$ cat config.mk
export PLATFORM = ihp-sg13g2
export DESIGN_NAME = add8u_err_monitor_flat
export DESIGN_NICKNAME = d
export VERILOG_FILES = /design/src/rtl/add8u_err_monitor_if.sv /design/src/rtl/add8u_err_monitor.sv /design/src/flat_wrapper.sv
export SDC_FILE = /design/constraint.sdc
export NUM_CORES = 1
export LEC_CHECK = 0
export BUFFER_PORTS_ARGS = -buffer_cell sg13g2_buf_2
export CAP_MARGIN = 20
export CORE_MARGIN = 24
export CORE_UTILIZATION = 40
export CTS_BUF_LIST = sg13g2_buf_8
export CTS_CLUSTER_SIZE = 5
export DETAILED_ROUTE_END_ITERATION = 12
export GPL_TIMING_DRIVEN = 0
export PLACE_DENSITY = 0.54
export SYNTH_ARGS = -nofsm -noshare
export SYNTH_HDL_FRONTEND = slang
export SYNTH_SLANG_ARGS = --single-unit
export TNS_END_PERCENT = 10
$ cat constraint.sdc
create_clock -name clk -period 8.9 [get_ports clk]
set_input_delay 1.78 -clock clk [delete_from_list [all_inputs] [get_ports clk]]
set_output_delay 1.78 -clock clk [all_outputs]
set_load 0.01 [all_outputs]
$ cat src/rtl/add8u_err_monitor_if.sv
// Sample/control bundle between an add8u approximate-adder stream and the
// error-statistics monitor.
//
// Handshake: a sample (a, b, approx_o) transfers on a rising clk edge where
// in_valid && in_ready are both high. in_ready never depends on in_valid, and
// a producer may raise or drop in_valid freely; a sample offered while
// in_ready is low is simply not taken.
interface add8u_err_monitor_if #(
  parameter int N_W = 16
);
  // Run control
  logic           start;
  logic [N_W-1:0] cfg_n;

  // Sample stream
  logic           in_valid;
  logic           in_ready;
  logic [7:0]     a;
  logic [7:0]     b;
  logic [8:0]     approx_o;

  // Status and results
  logic           busy;
  logic           done;
  logic [N_W+8:0] err_sum;
  logic [8:0]     wce;
  logic [N_W-1:0] err_cnt;

  // Producer / readout side
  modport master (
    output start, cfg_n, in_valid, a, b, approx_o,
    input  in_ready, busy, done, err_sum, wce, err_cnt
  );

  // Monitor side
  modport slave (
    input  start, cfg_n, in_valid, a, b, approx_o,
    output in_ready, busy, done, err_sum, wce, err_cnt
  );
endinterface

$ cat src/rtl/add8u_err_monitor.sv
// Streaming error-statistics collector for an 8-bit approximate adder.
// Every accepted sample carries operands a/b and the sum the approximate
// adder produced; the block recomputes the exact sum and accumulates the
// sum of absolute errors, the worst-case error and the count of erroneous
// samples over a run of cfg_n samples.
//
// Pipeline: S1 registers the accepted sample; S2 forms |a+b - approx| from
// the S1 registers and folds it into the accumulators on the next edge, so a
// sample accepted in cycle t is visible in the results in cycle t+2.
module add8u_err_monitor #(
  parameter int N_W = 16
) (
  input  logic                   clk,
  input  logic                   rst,
  add8u_err_monitor_if.slave     bus,
  output logic [1:0]             state_o
);

  typedef enum logic [1:0] {
    ST_IDLE  = 2'd0,
    ST_RUN   = 2'd1,
    ST_DRAIN = 2'd2,
    ST_DONE  = 2'd3
  } state_t;

  // Control state
  state_t         state_q;
  logic [N_W-1:0] cfg_n_q;
  logic [N_W-1:0] acc_cnt_q;
  logic           in_ready_q;
  logic           busy_q;
  logic           done_q;

  // S1 sample registers
  logic           s1_valid_q;
  logic [7:0]     s1_a_q;
  logic [7:0]     s1_b_q;
  logic [8:0]     s1_x_q;

  // Accumulators
  logic [N_W+8:0] err_sum_q;
  logic [8:0]     wce_q;
  logic [N_W-1:0] err_cnt_q;

  // S2 combinational error
  logic [8:0]     s2_exact;
  logic [8:0]     s2_diff;

  logic           xfer;
  logic           start_ok;

  // A transfer can only happen while in_ready_q is high, i.e. in RUN.
  assign xfer     = bus.in_valid & in_ready_q;
  assign start_ok = bus.start & ((state_q == ST_IDLE) | (state_q == ST_DONE));

  // Run-control FSM; in_ready, busy and done are registered alongside state.
  always_ff @(posedge clk) begin
    if (rst) begin
      state_q    <= ST_IDLE;
      cfg_n_q    <= '0;
      acc_cnt_q  <= '0;
      in_ready_q <= 1'b0;
      busy_q     <= 1'b0;
      done_q     <= 1'b0;
    end else begin
      done_q <= 1'b0;
      case (state_q)
        ST_IDLE, ST_DONE: begin
          if (bus.start) begin
            cfg_n_q   <= bus.cfg_n;
            acc_cnt_q <= '0;
            busy_q    <= 1'b1;
            if (bus.cfg_n == '0) begin
              // Empty run: nothing to accept, go straight to the drain step.
              state_q    <= ST_DRAIN;
              in_ready_q <= 1'b0;
            end else begin
              state_q    <= ST_RUN;
              in_ready_q <= 1'b1;
            end
          end
        end
        ST_RUN: begin
          if (xfer) begin
            acc_cnt_q <= acc_cnt_q + 1'b1;
            // cfg_n_q is nonzero in RUN, so cfg_n_q - 1 cannot underflow.
            if (acc_cnt_q == cfg_n_q - 1'b1) begin
              state_q    <= ST_DRAIN;
              in_ready_q <= 1'b0;
            end
          end
        end
        ST_DRAIN: begin
          // Nothing is loaded into S1 during DRAIN, so whatever S1 holds now
          // reaches the accumulators on this same edge and S1 is empty
          // afterwards. DONE is therefore entered with final results.
          state_q <= ST_DONE;
          busy_q  <= 1'b0;
          done_q  <= 1'b1;
        end
        default: begin
          state_q    <= ST_IDLE;
          in_ready_q <= 1'b0;
          busy_q     <= 1'b0;
        end
      endcase
    end
  end

  // S2 error: exact 9-bit sum against the adder's answer, absolute value.
  // approx values above 510 are legal and simply produce a larger error.
  always_comb begin
    s2_exact = {1'b0, s1_a_q} + {1'b0, s1_b_q};
    s2_diff  = '0;
    if (s2_exact >= s1_x_q) begin
      s2_diff = s2_exact - s1_x_q;
    end else begin
      s2_diff = s1_x_q - s2_exact;
    end
  end

  // S1 capture of accepted samples.
  always_ff @(posedge clk) begin
    if (rst) begin
      s1_valid_q <= 1'b0;
      s1_a_q     <= '0;
      s1_b_q     <= '0;
      s1_x_q     <= '0;
    end else begin
      s1_valid_q <= xfer;
      if (xfer) begin
        s1_a_q <= bus.a;
        s1_b_q <= bus.b;
        s1_x_q <= bus.approx_o;
      end
    end
  end

  // Accumulator update; an accepted start wipes the previous run's results.
  // err_sum is N_W+9 bits wide, enough for (2^N_W - 1) samples of error 510,
  // and err_cnt counts at most cfg_n samples, so neither can wrap in a run.
  always_ff @(posedge clk) begin
    if (rst) begin
      err_sum_q <= '0;
      wce_q     <= '0;
      err_cnt_q <= '0;
    end else if (start_ok) begin
      err_sum_q <= '0;
      wce_q     <= '0;
      err_cnt_q <= '0;
    end else if (s1_valid_q) begin
      err_sum_q <= err_sum_q + {{N_W{1'b0}}, s2_diff};
      if (s2_diff > wce_q) begin
        wce_q <= s2_diff;
      end
      if (s2_diff != '0) begin
        err_cnt_q <= err_cnt_q + 1'b1;
      end
    end
  end

  assign bus.in_ready = in_ready_q;
  assign bus.busy     = busy_q;
  assign bus.done     = done_q;
  assign bus.err_sum  = err_sum_q;
  assign bus.wce      = wce_q;
  assign bus.err_cnt  = err_cnt_q;
  assign state_o      = state_q;

endmodule

$ cat src/flat_wrapper.sv
// flat-port wrapper written by rule: the top's interface ports become plain ports
module add8u_err_monitor_flat 
#(
  parameter int N_W = 16
)
  (clk, rst, state_o, bus_start, bus_cfg_n, bus_in_valid, bus_a, bus_b, bus_approx_o, bus_in_ready, bus_busy, bus_done, bus_err_sum, bus_wce, bus_err_cnt);
  add8u_err_monitor_if #(.N_W(N_W)) bus_i ();
  input  logic clk;
  input  logic rst;
  output logic [1:0] state_o;
  input wire logic [$bits(bus_i.start)-1:0] bus_start;
  input wire logic [$bits(bus_i.cfg_n)-1:0] bus_cfg_n;
  input wire logic [$bits(bus_i.in_valid)-1:0] bus_in_valid;
  input wire logic [$bits(bus_i.a)-1:0] bus_a;
  input wire logic [$bits(bus_i.b)-1:0] bus_b;
  input wire logic [$bits(bus_i.approx_o)-1:0] bus_approx_o;
  output wire logic [$bits(bus_i.in_ready)-1:0] bus_in_ready;
  output wire logic [$bits(bus_i.busy)-1:0] bus_busy;
  output wire logic [$bits(bus_i.done)-1:0] bus_done;
  output wire logic [$bits(bus_i.err_sum)-1:0] bus_err_sum;
  output wire logic [$bits(bus_i.wce)-1:0] bus_wce;
  output wire logic [$bits(bus_i.err_cnt)-1:0] bus_err_cnt;
  assign bus_i.start = bus_start;
  assign bus_i.cfg_n = bus_cfg_n;
  assign bus_i.in_valid = bus_in_valid;
  assign bus_i.a = bus_a;
  assign bus_i.b = bus_b;
  assign bus_i.approx_o = bus_approx_o;
  assign bus_in_ready = bus_i.in_ready;
  assign bus_busy = bus_i.busy;
  assign bus_done = bus_i.done;
  assign bus_err_sum = bus_i.err_sum;
  assign bus_wce = bus_i.wce;
  assign bus_err_cnt = bus_i.err_cnt;
  add8u_err_monitor #(.N_W(N_W)) u_core (.clk(clk), .rst(rst), .bus(bus_i), .state_o(state_o));
endmodule
Word-level counts from Yosys, hierarchy flattened. Index checks and enable logic that the tools add are counted.

Logic and storage cells: 63. Bits of input ports: 45. Output and inout bits: 55. Register bits: 113.

Add/sub/neg operators: 7. Reduce and logical (&&, ||, !) cells: 14. Multiplexer cells: 17. Equal/unequal tests: 7. Bitwise logic cells: 3. $lt $le $gt $ge: 2.

Operator list (number): $add A16 B1 Y16 const B (2); $mux W16 (2); $pmux W16 S2 (1); $add A25 B9 Y25 (1); $sub A9 B9 Y9 (2); $eq A16 B16 Y1 (1); $logic_not A16 Y1 (1); $sub A16 B1 Y16 const B (1); $add A8 B8 Y9 (1); $ge A9 B9 Y1 (1); $gt A9 B9 Y1 (1); $mux W9 (1); $reduce_bool A9 Y1 (1); $mux W2 (4); $reduce_and A2 Y1 (4); $mux W1 (6); $pmux W2 S3 (1); $reduce_and A3 Y1 (2); $eq A2 B2 Y1 const B (2); $ne A2 B1 Y1 const B (2); $pmux W1 S2 (2); $reduce_and A4 Y1 (1); $reduce_bool A2 Y1 (2); $reduce_or A2 Y1 (2); other kinds (5) (6).

Longest topological paths before layout. Gate-level depths: netlist (run 1).

Depth after elaboration: 5. Gate-level depth with buffers: 25.

Least setup slack after synthesis (run 1). No wires, ideal clock.

Path type: input -> register. From: input port bus_in_valid. To: register u_core.in_ready_q, in the netlist u_core.bus.in_ready. Slack: 5.867 ns. Arrival: 2.907 ns. Required time: 8.774 ns. Library setup time: 0.126 ns. Stages: 11. Path through: and2_1 > buf_1 > nand2b_1 > buf_1 > nand3b_1 > or4_1 > nor3_1 > a21oi_1 > inv_1 > nand4_1 > a21oi_1.

Word-level cells in the longest chain between the ends: 3.

RTL lines: start: declaration (line flat_wrapper.sv:13) `input wire logic [$bits(bus_i.in_valid)-1:0] bus_in_valid;`; $and A1 B1 Y1 (line add8u_err_monitor.sv:53) `assign xfer = bus.in_valid & in_ready_q;`; $ne A2 B1 Y1 (no source line); $reduce_and A4 Y1 (no source line); end signal: assignment (line add8u_err_monitor.sv:62) `in_ready_q <= 1'b0;`; end signal: assignment (line add8u_err_monitor.sv:76) `in_ready_q <= 1'b0;`; end signal: assignment (line add8u_err_monitor.sv:79) `in_ready_q <= 1'b1;`; end: declaration (line add8u_err_monitor.sv:30) `logic in_ready_q;`.

No other way between the ends. A chain may end at the register's enable or synchronous reset.

Worst setup path after layout (run 1).
From: register u_core.s1_b_q[0]. To: register u_core.err_sum_q[19], in the netlist u_core.bus.err_sum[19].

Word-level cells in the longest chain between the ends: 4. Elaborated cells on any way between the ends: 6. Classes of those cells: add/sub: 4; order compare: 1; mux: 1.

RTL lines: start: declaration (line add8u_err_monitor.sv:37) `logic [7:0] s1_b_q;`; start signal: assignment (line add8u_err_monitor.sv:133) `s1_b_q <= bus.b;`; $add A8 B8 Y9 (*) (line add8u_err_monitor.sv:113) `s2_exact = {1'b0, s1_a_q} + {1'b0, s1_b_q};`; $sub A9 B9 Y9, or another cell as far along (line add8u_err_monitor.sv:118) `s2_diff = s1_x_q - s2_exact;`; $mux W9 (*) (line add8u_err_monitor.sv:115) `if (s2_exact >= s1_x_q) begin`; $add A25 B9 Y25 (*) (line add8u_err_monitor.sv:152) `err_sum_q <= err_sum_q + {{N_W{1'b0}}, s2_diff};`; end signal: assignment (line add8u_err_monitor.sv:152); end: declaration (line add8u_err_monitor.sv:41) `logic [N_W+8:0] err_sum_q;`.

Every way passes the cells marked *; elsewhere a longest branch is shown, timed or not.

==> results of run 1 <==
==> cells in the mapped netlist <==
cell type,n,share of area
a21o_1,18,0.015
a21oi_1,95,0.058
a21oi_2,12,0.012
a221oi_1,18,0.018
a22oi_1,12,0.0088
and2_1,28,0.017
and2_2,2,0.0015
and3_1,15,0.013
and4_1,8,0.0079
buf_1,58,0.029
buf_16,3,0.0092
buf_2,10,0.0061
buf_4,9,0.0089
buf_8,3,0.0048
dfrbpq_1,113,0.38
inv_1,40,0.015
mux2_1,18,0.022
nand2_1,145,0.071
nand2_2,3,0.0022
nand2b_1,20,0.012
nand3_1,46,0.028
nand3b_1,14,0.012
nand4_1,15,0.011
nor2_1,105,0.052
nor2_2,2,0.0015
nor2b_1,15,0.0092
nor2b_2,1,0.00086
nor3_1,44,0.027
nor3_2,1,0.0011
nor4_1,14,0.010
nor4_2,2,0.0030
o21ai_1,49,0.030
or2_1,14,0.0086
or3_1,14,0.012
or4_1,4,0.0039
tiehi,1,0.00049
xnor2_1,49,0.048
xor2_1,34,0.033
==> flip-flops by register name, summed over array words and instances (netlist names) <==
name                 count
u_core.bus.done          1
u_core.cfg_n_q          16
u_core.s1_valid_q        1
u_core.bus.in_ready      1
u_core.s1_a_q            8
u_core.bus.busy          1
u_core.acc_cnt_q        16
u_core.s1_b_q            8
u_core.bus.err_sum      25
u_core.state_o           2
u_core.bus.err_cnt      16
u_core.s1_x_q            9
u_core.bus.wce           9
==> worst max-delay path, delay by kind of cell, from the launching register on <==
family          cells  cell delay [ns]
simple gates        7             1.14
compound gates      8             1.09
xor+xnor            1             0.32
buf+inv            11             1.46
flops               1             0.21
==> through the flow <==
stage,hold slack [ns],total power [mW],utilization
finish,0.2865,1.594,0.4947
global route,0.3145,1.666,0.4947
CTS,0.2933,1.602,0.4947
detailed placement,0.2869,0.9964,0.4606
global placement,0.2800,0.9882,0.4536
floorplan,0.2776,0.9216,-
==> logic make-up (layout without fill, tap and decap cells) <==
group                  Yosys count  after routing  synth area share
AO/OA/AOI/OAI                  204            204            0.1424
XOR/XNOR                        83             83           0.08165
buffers and inverters          123            320           0.07230
flip-flops                     113            113            0.3751
multiplexers                    18             18           0.02213
other                            1            113         0.0004918
AND/OR/NAND/NOR                512            512            0.3059
==> path summary, 6_finish.rpt <==
| kind | slack, ns | cells past startpoint | to |
|---|---|---|---|
| max | 4.56 | 27 | u_core.bus.err_sum[19] |
| min | 0.29 | 2 | u_core.bus.busy |
| max reg2reg | 4.56 | 27 | u_core.bus.err_sum[19] |
| min reg2reg | 0.29 | 2 | u_core.bus.busy |
==> routing by layer <==
layer	share of wire	vias up	track usage
Metal1	-	4167	-
Metal2	0.53	3448	0.1845
Metal3	0.45	88	0.1231
Metal4	0.015	0	0
Metal5	0	-	0
==> area by class of cell <==
| cell class | count | area (µm²) | area share |
|---|---|---|---|
| multi-input combinational | 817 | 8147 | 0.4539 |
| sequential | 113 | 5536 | 0.3084 |
| clock buffer | 49 | 1156 | 0.06439 |
| timing repair buffer | 133 | 1143 | 0.06368 |
| buffer | 83 | 849.1 | 0.04731 |
| tie | 113 | 820.1 | 0.04569 |
| inverter | 40 | 217.7 | 0.01213 |
| clock inverter | 15 | 81.65 | 0.004549 |
==> report_power, final <==
group	internal [mW]	switching [mW]
registers	0.712	0.00933
clock network	0.407	0.194
logic	0.108	0.162
total	1.23	0.366
==> flow_summary.toml, run 1 <==
[critical_path]
setup.worst_path.class = "flip-flop to flip-flop"
cpMostUsedCell = "buf_1"
worst_r2r_startpoint = "u_core.s1_b_q[0]"
critPathMaxStageDelay_ns = 0.32
setup.worst_path.start = "u_core.s1_b_q[0]"
end_kind = "flip-flop"
worstPathRequired_ns = 9.07
critPathArrivalTime_ns = 4.52
critPathSlowestCell = "xnor2_1"
worst-path-max-fanout = 8
critPathLaunchType = "flip-flop"

[detailed_routing]
wl_per_cell_um = 23.68
ant_nets = 0
wl_metal4_um = 497
drt_first_pass_iters = 4
wl_metal3_mm = 14.54
drc = 0
wl_mm = 32.27
dr_total_vias = 7703
drtIter0Drc = 305
wl_metal2_mm = 17.24
routed_via_density = 5.652

[clock_network]
post-cts-setup-buffers = 0
root_buffer = "buf_8"
cts.repair.resized = 0
clkLatencyLatePin_ns = 0.31
clk_pin_slew_worst_paths_ns = 0.02
cts_sinks = 113
cts_hold_buf = 0
clk_path_buf_depth = 3
cts_tree = "built"
cts_buffers = 49
h-tree-depth = 5

[layout]
num_antenna_cells = 0
final_area_um2 = 17950
fill_cells = 2255
layout_commonest_cell = "nand2_1"
syn2layout_area_growth_pct = 21.64
drive_gt1_frac = 0.1431
layout_common_cells = "nand2_1 (145), dfrbpq_1 (113), tiehi (113)"
fin_cells = 1363
nNetsFinal = 1395

[timing]
slew_viol_final = 0
clock-skew-final_ns = 0.01017
tightest_slew_ns = 0.3926
setup_viol = 0
finalCritPeriodShare = 0.4880
tns_ns = 0
drv_fanout = 1
rsz0062_at_grt = "no"
maxSlewHeadroom = 0.8434
timing.final.crit_period_ns = 4.343
setup_slack_ns = 4.557
timing.fmax_mhz = 230.2
report.final.hold_viol_count = 0

[yosys]
synth.distinct_cells = 38
ys_seq_area_frac = 0.3751
synth_seq_cells = 113
synth_area_um2 = 14760
syn_avg_cell_area_um2 = 14.00
yosysWarnings = 1
syn_inst = 1054

[floorplan]
num_io_pins = 100
taps = 0
die_h_um = 240.1
die-area_um2 = 57630
dieWidth_um = 240.1
start_util = 0.4066
row_count = 50
core_area_um2 = 36290

[placement]
dp_hpwl_mm = 25.82
io_buffers = 98
dp.cells = 1299
finalWeightedCongestion = 0.5057
dpl-instance-area_um2 = 16710
place_ws_ns = 4.572

[hold_path]
worstHoldStart = "u_core.bus.busy"
hold_path.class = "flip-flop to flip-flop"

[run]
maxCapViolations = 0

[power_and_ir_drop]
p_per_area_nw_per_um2 = 88.78
leakage_nw = 1215
vdd_drop_max_mv = 5.576

[grt]
grt_first_pass_wirelength_mm = 50.93
grt_pass1_vias = 7836
grt_usage = 0.07534
grt-ovfl-total = 0
antenna_found_initial = 0
grt_max_degree = 17

[status]
status = "finished, violations left"
violations = "max-fanout violations"
Note: power is estimated with default switching activity, not from simulation.
==> inputs of run 2 (changes only) <==
Settings changed: PLACE_DENSITY 0.54 to 0.57.
Clock period 8.9 ns to 3.73 ns, I/O delays scaled along.
==> run 2 against run 1 <==
  * The run still ends with max-fanout violations unresolved
  * Worst hold slack got worse by 0.0036 ns
  * Clock power rose by 140%
  * Power rose by 140%
  * Sequential power rose by 140%
  * Critical path type unchanged
  * Utilization rose by 1.5 points
  * Sequential share of layout area fell by 0.91 points
  * Critical endpoint is now u_core.bus.err_sum[20]
  * Setup slack got worse by 4.4 ns
  * Final area rose by 3.1%
  * Wire length rose by 0.95%
  * Critical path depth rose by 1
  * Global-route usage fell by 0.12 points
==> flow_summary.toml, run 2 (same netlist as run 1, synthesis figures left out) <==
[critical_path]
critPathMaxStageDelay_ns = 0.18
critPathTopFamily = "compound AO/OA/AOI/OAI gates"
path_buf_inv = 11
critPathSlowestCell = "a21oi_2"
critPathArrivalTime_ns = 3.76
end_kind = "flip-flop"
critPathLaunchType = "flip-flop"
setup.worst_path.class = "flip-flop to flip-flop"
cpMostUsedCell = "buf_4"
worstPathRequired_ns = 3.91
worst-path-max-fanout = 8

[detailed_routing]
drc = 0
wl_metal2_mm = 17.75
wl_per_cell_um = 23.01
routed_via_density = 5.539
drt_first_pass_iters = 5
wl_mm = 32.58
wl_metal3_mm = 14.12
drtIter0Drc = 317
wl_metal4_um = 658
dr_total_vias = 7843
ant_nets = 0

[clock_network]
root_buffer = "buf_8"
clk_path_buf_depth = 3
cts_buffers = 49
clk_pin_slew_worst_paths_ns = 0.02
clkLatencyLatePin_ns = 0.31
h-tree-depth = 5
cts_tree = "built"
cts_sinks = 113

[floorplan]
num_io_pins = 100
dieWidth_um = 240.1
die_h_um = 240.1
taps = 0
die-area_um2 = 57630
row_count = 50
core_area_um2 = 36290
start_util = 0.4066

[timing]
maxSlewHeadroom = 0.8489
report.final.hold_viol_count = 0
setup_slack_ns = 0.1592
slew_viol_final = 0
drv_fanout = 1
setup_viol = 0
tightest_slew_ns = 0.3789
tns_ns = 0
finalCritPeriodShare = 0.9573
timing.fmax_mhz = 280.0
clock-skew-final_ns = 0.01523
timing.final.crit_period_ns = 3.571

[power_and_ir_drop]
p_per_area_nw_per_um2 = 207.5
p_total_mw = 3.839
vdd_drop_max_mv = 4.456
leakage_nw = 1188

[layout]
nNetsFinal = 1448
largest_reg_flops = 25
syn2layout_area_growth_pct = 25.40
final_util = 0.5100
drive_gt1_frac = 0.1589
layout_commonest_cell = "nand2_1"
fill_cells = 2220
final_area_um2 = 18510
layout_common_cells = "nand2_1 (144), buf_1 (130), buf_2 (115)"
num_antenna_cells = 0

[placement]
dpl-instance-area_um2 = 16710
place_ws_ns = -0.6352
io_buffers = 98
finalWeightedCongestion = 0.5032
dp_hpwl_mm = 25.38

[grt]
grt_first_pass_wirelength_mm = 50.38
grt-ovfl-total = 0
antenna_found_initial = 0
grt_max_degree = 17
grt_usage = 0.07412
grt_pass1_vias = 7858

[run]
maxCapViolations = 0

[status]
violations = "max-fanout violations"
status = "finished, violations left"

[hold_path]
hold_path.class = "flip-flop to flip-flop"
==> run 2: changes by cell type in the layout (fill, tap and decap cells not counted), sizes merged <==
cell | before | now
buf | 265 | 318
==> run 2: report_power, final <==
group          switching, mW  internal [mW]
clock                  0.461          0.971
sequential            0.0230           1.70
combinational          0.399          0.284
total                  0.884           2.95
==> run 2: path summary, 6_finish.rpt <==
check / from / to / slack (ns) / depth (start not counted)
hold / removal: u_core.bus.busy / u_core.bus.busy / 0.28 / 2
hold reg to reg: u_core.bus.busy / u_core.bus.busy / 0.28 / 2
setup reg to reg: u_core.s1_a_q[1] / u_core.bus.err_sum[20] / 0.16 / 28
setup / recovery: u_core.s1_a_q[1] / u_core.bus.err_sum[20] / 0.16 / 28
==> run 2: what timing repair did <==
action | 4_1_cts | 5_1_grt
pin swaps | 14 | 39
setup endpoints to repair | 32 | 26
hold buffers | 0 | 0
gates resized for setup | 12 | 27
setup buffers | 24 | 33
==> run 2: per-stage QoR <==
stage / hold slack [ns] / cells
after floorplan: 0.2776 / 1166
after global placement: 0.2797 / 1264
after detailed placement: 0.2848 / 1299
after CTS: 0.2915 / 1386
after global routing: 0.3115 / 1416
final: 0.2828 / 1416
==> run 2: worst reg2reg max path: cells and delay by family, from the launching register on <==
family                    cells  stage delay [ns]
and+or+nand+nor               5             0.54
buffers and inverters        11             1.18
AOI/OAI and AO/OA            10             1.26
DFF                           1             0.17
muxes                         1             0.19
xor gates and xnor gates      1             0.14
==> run 2: metal layers <==
layer | vias to the layer above | GRT usage | share of wire
Metal1 | 4284 | - | -
Metal4 | 4 | 0 | 0.020
Metal3 | 113 | 0.1185 | 0.43
Metal2 | 3442 | 0.1848 | 0.54
Metal5 | - | 0 | 0.0016
==> run 2: layout make-up <==
class	count	area [µm²]	area share
Buffer	80	829.2	0.04481
Tie cell	113	820.1	0.04432
Timing Repair Buffer	189	1662	0.08981
Sequential cell	113	5539	0.2993
Multi-Input combinational cell	817	8199	0.4431
Clock buffer	49	1156	0.06246
Clock inverter	15	81.65	0.004412
Inverter	40	217.7	0.01177
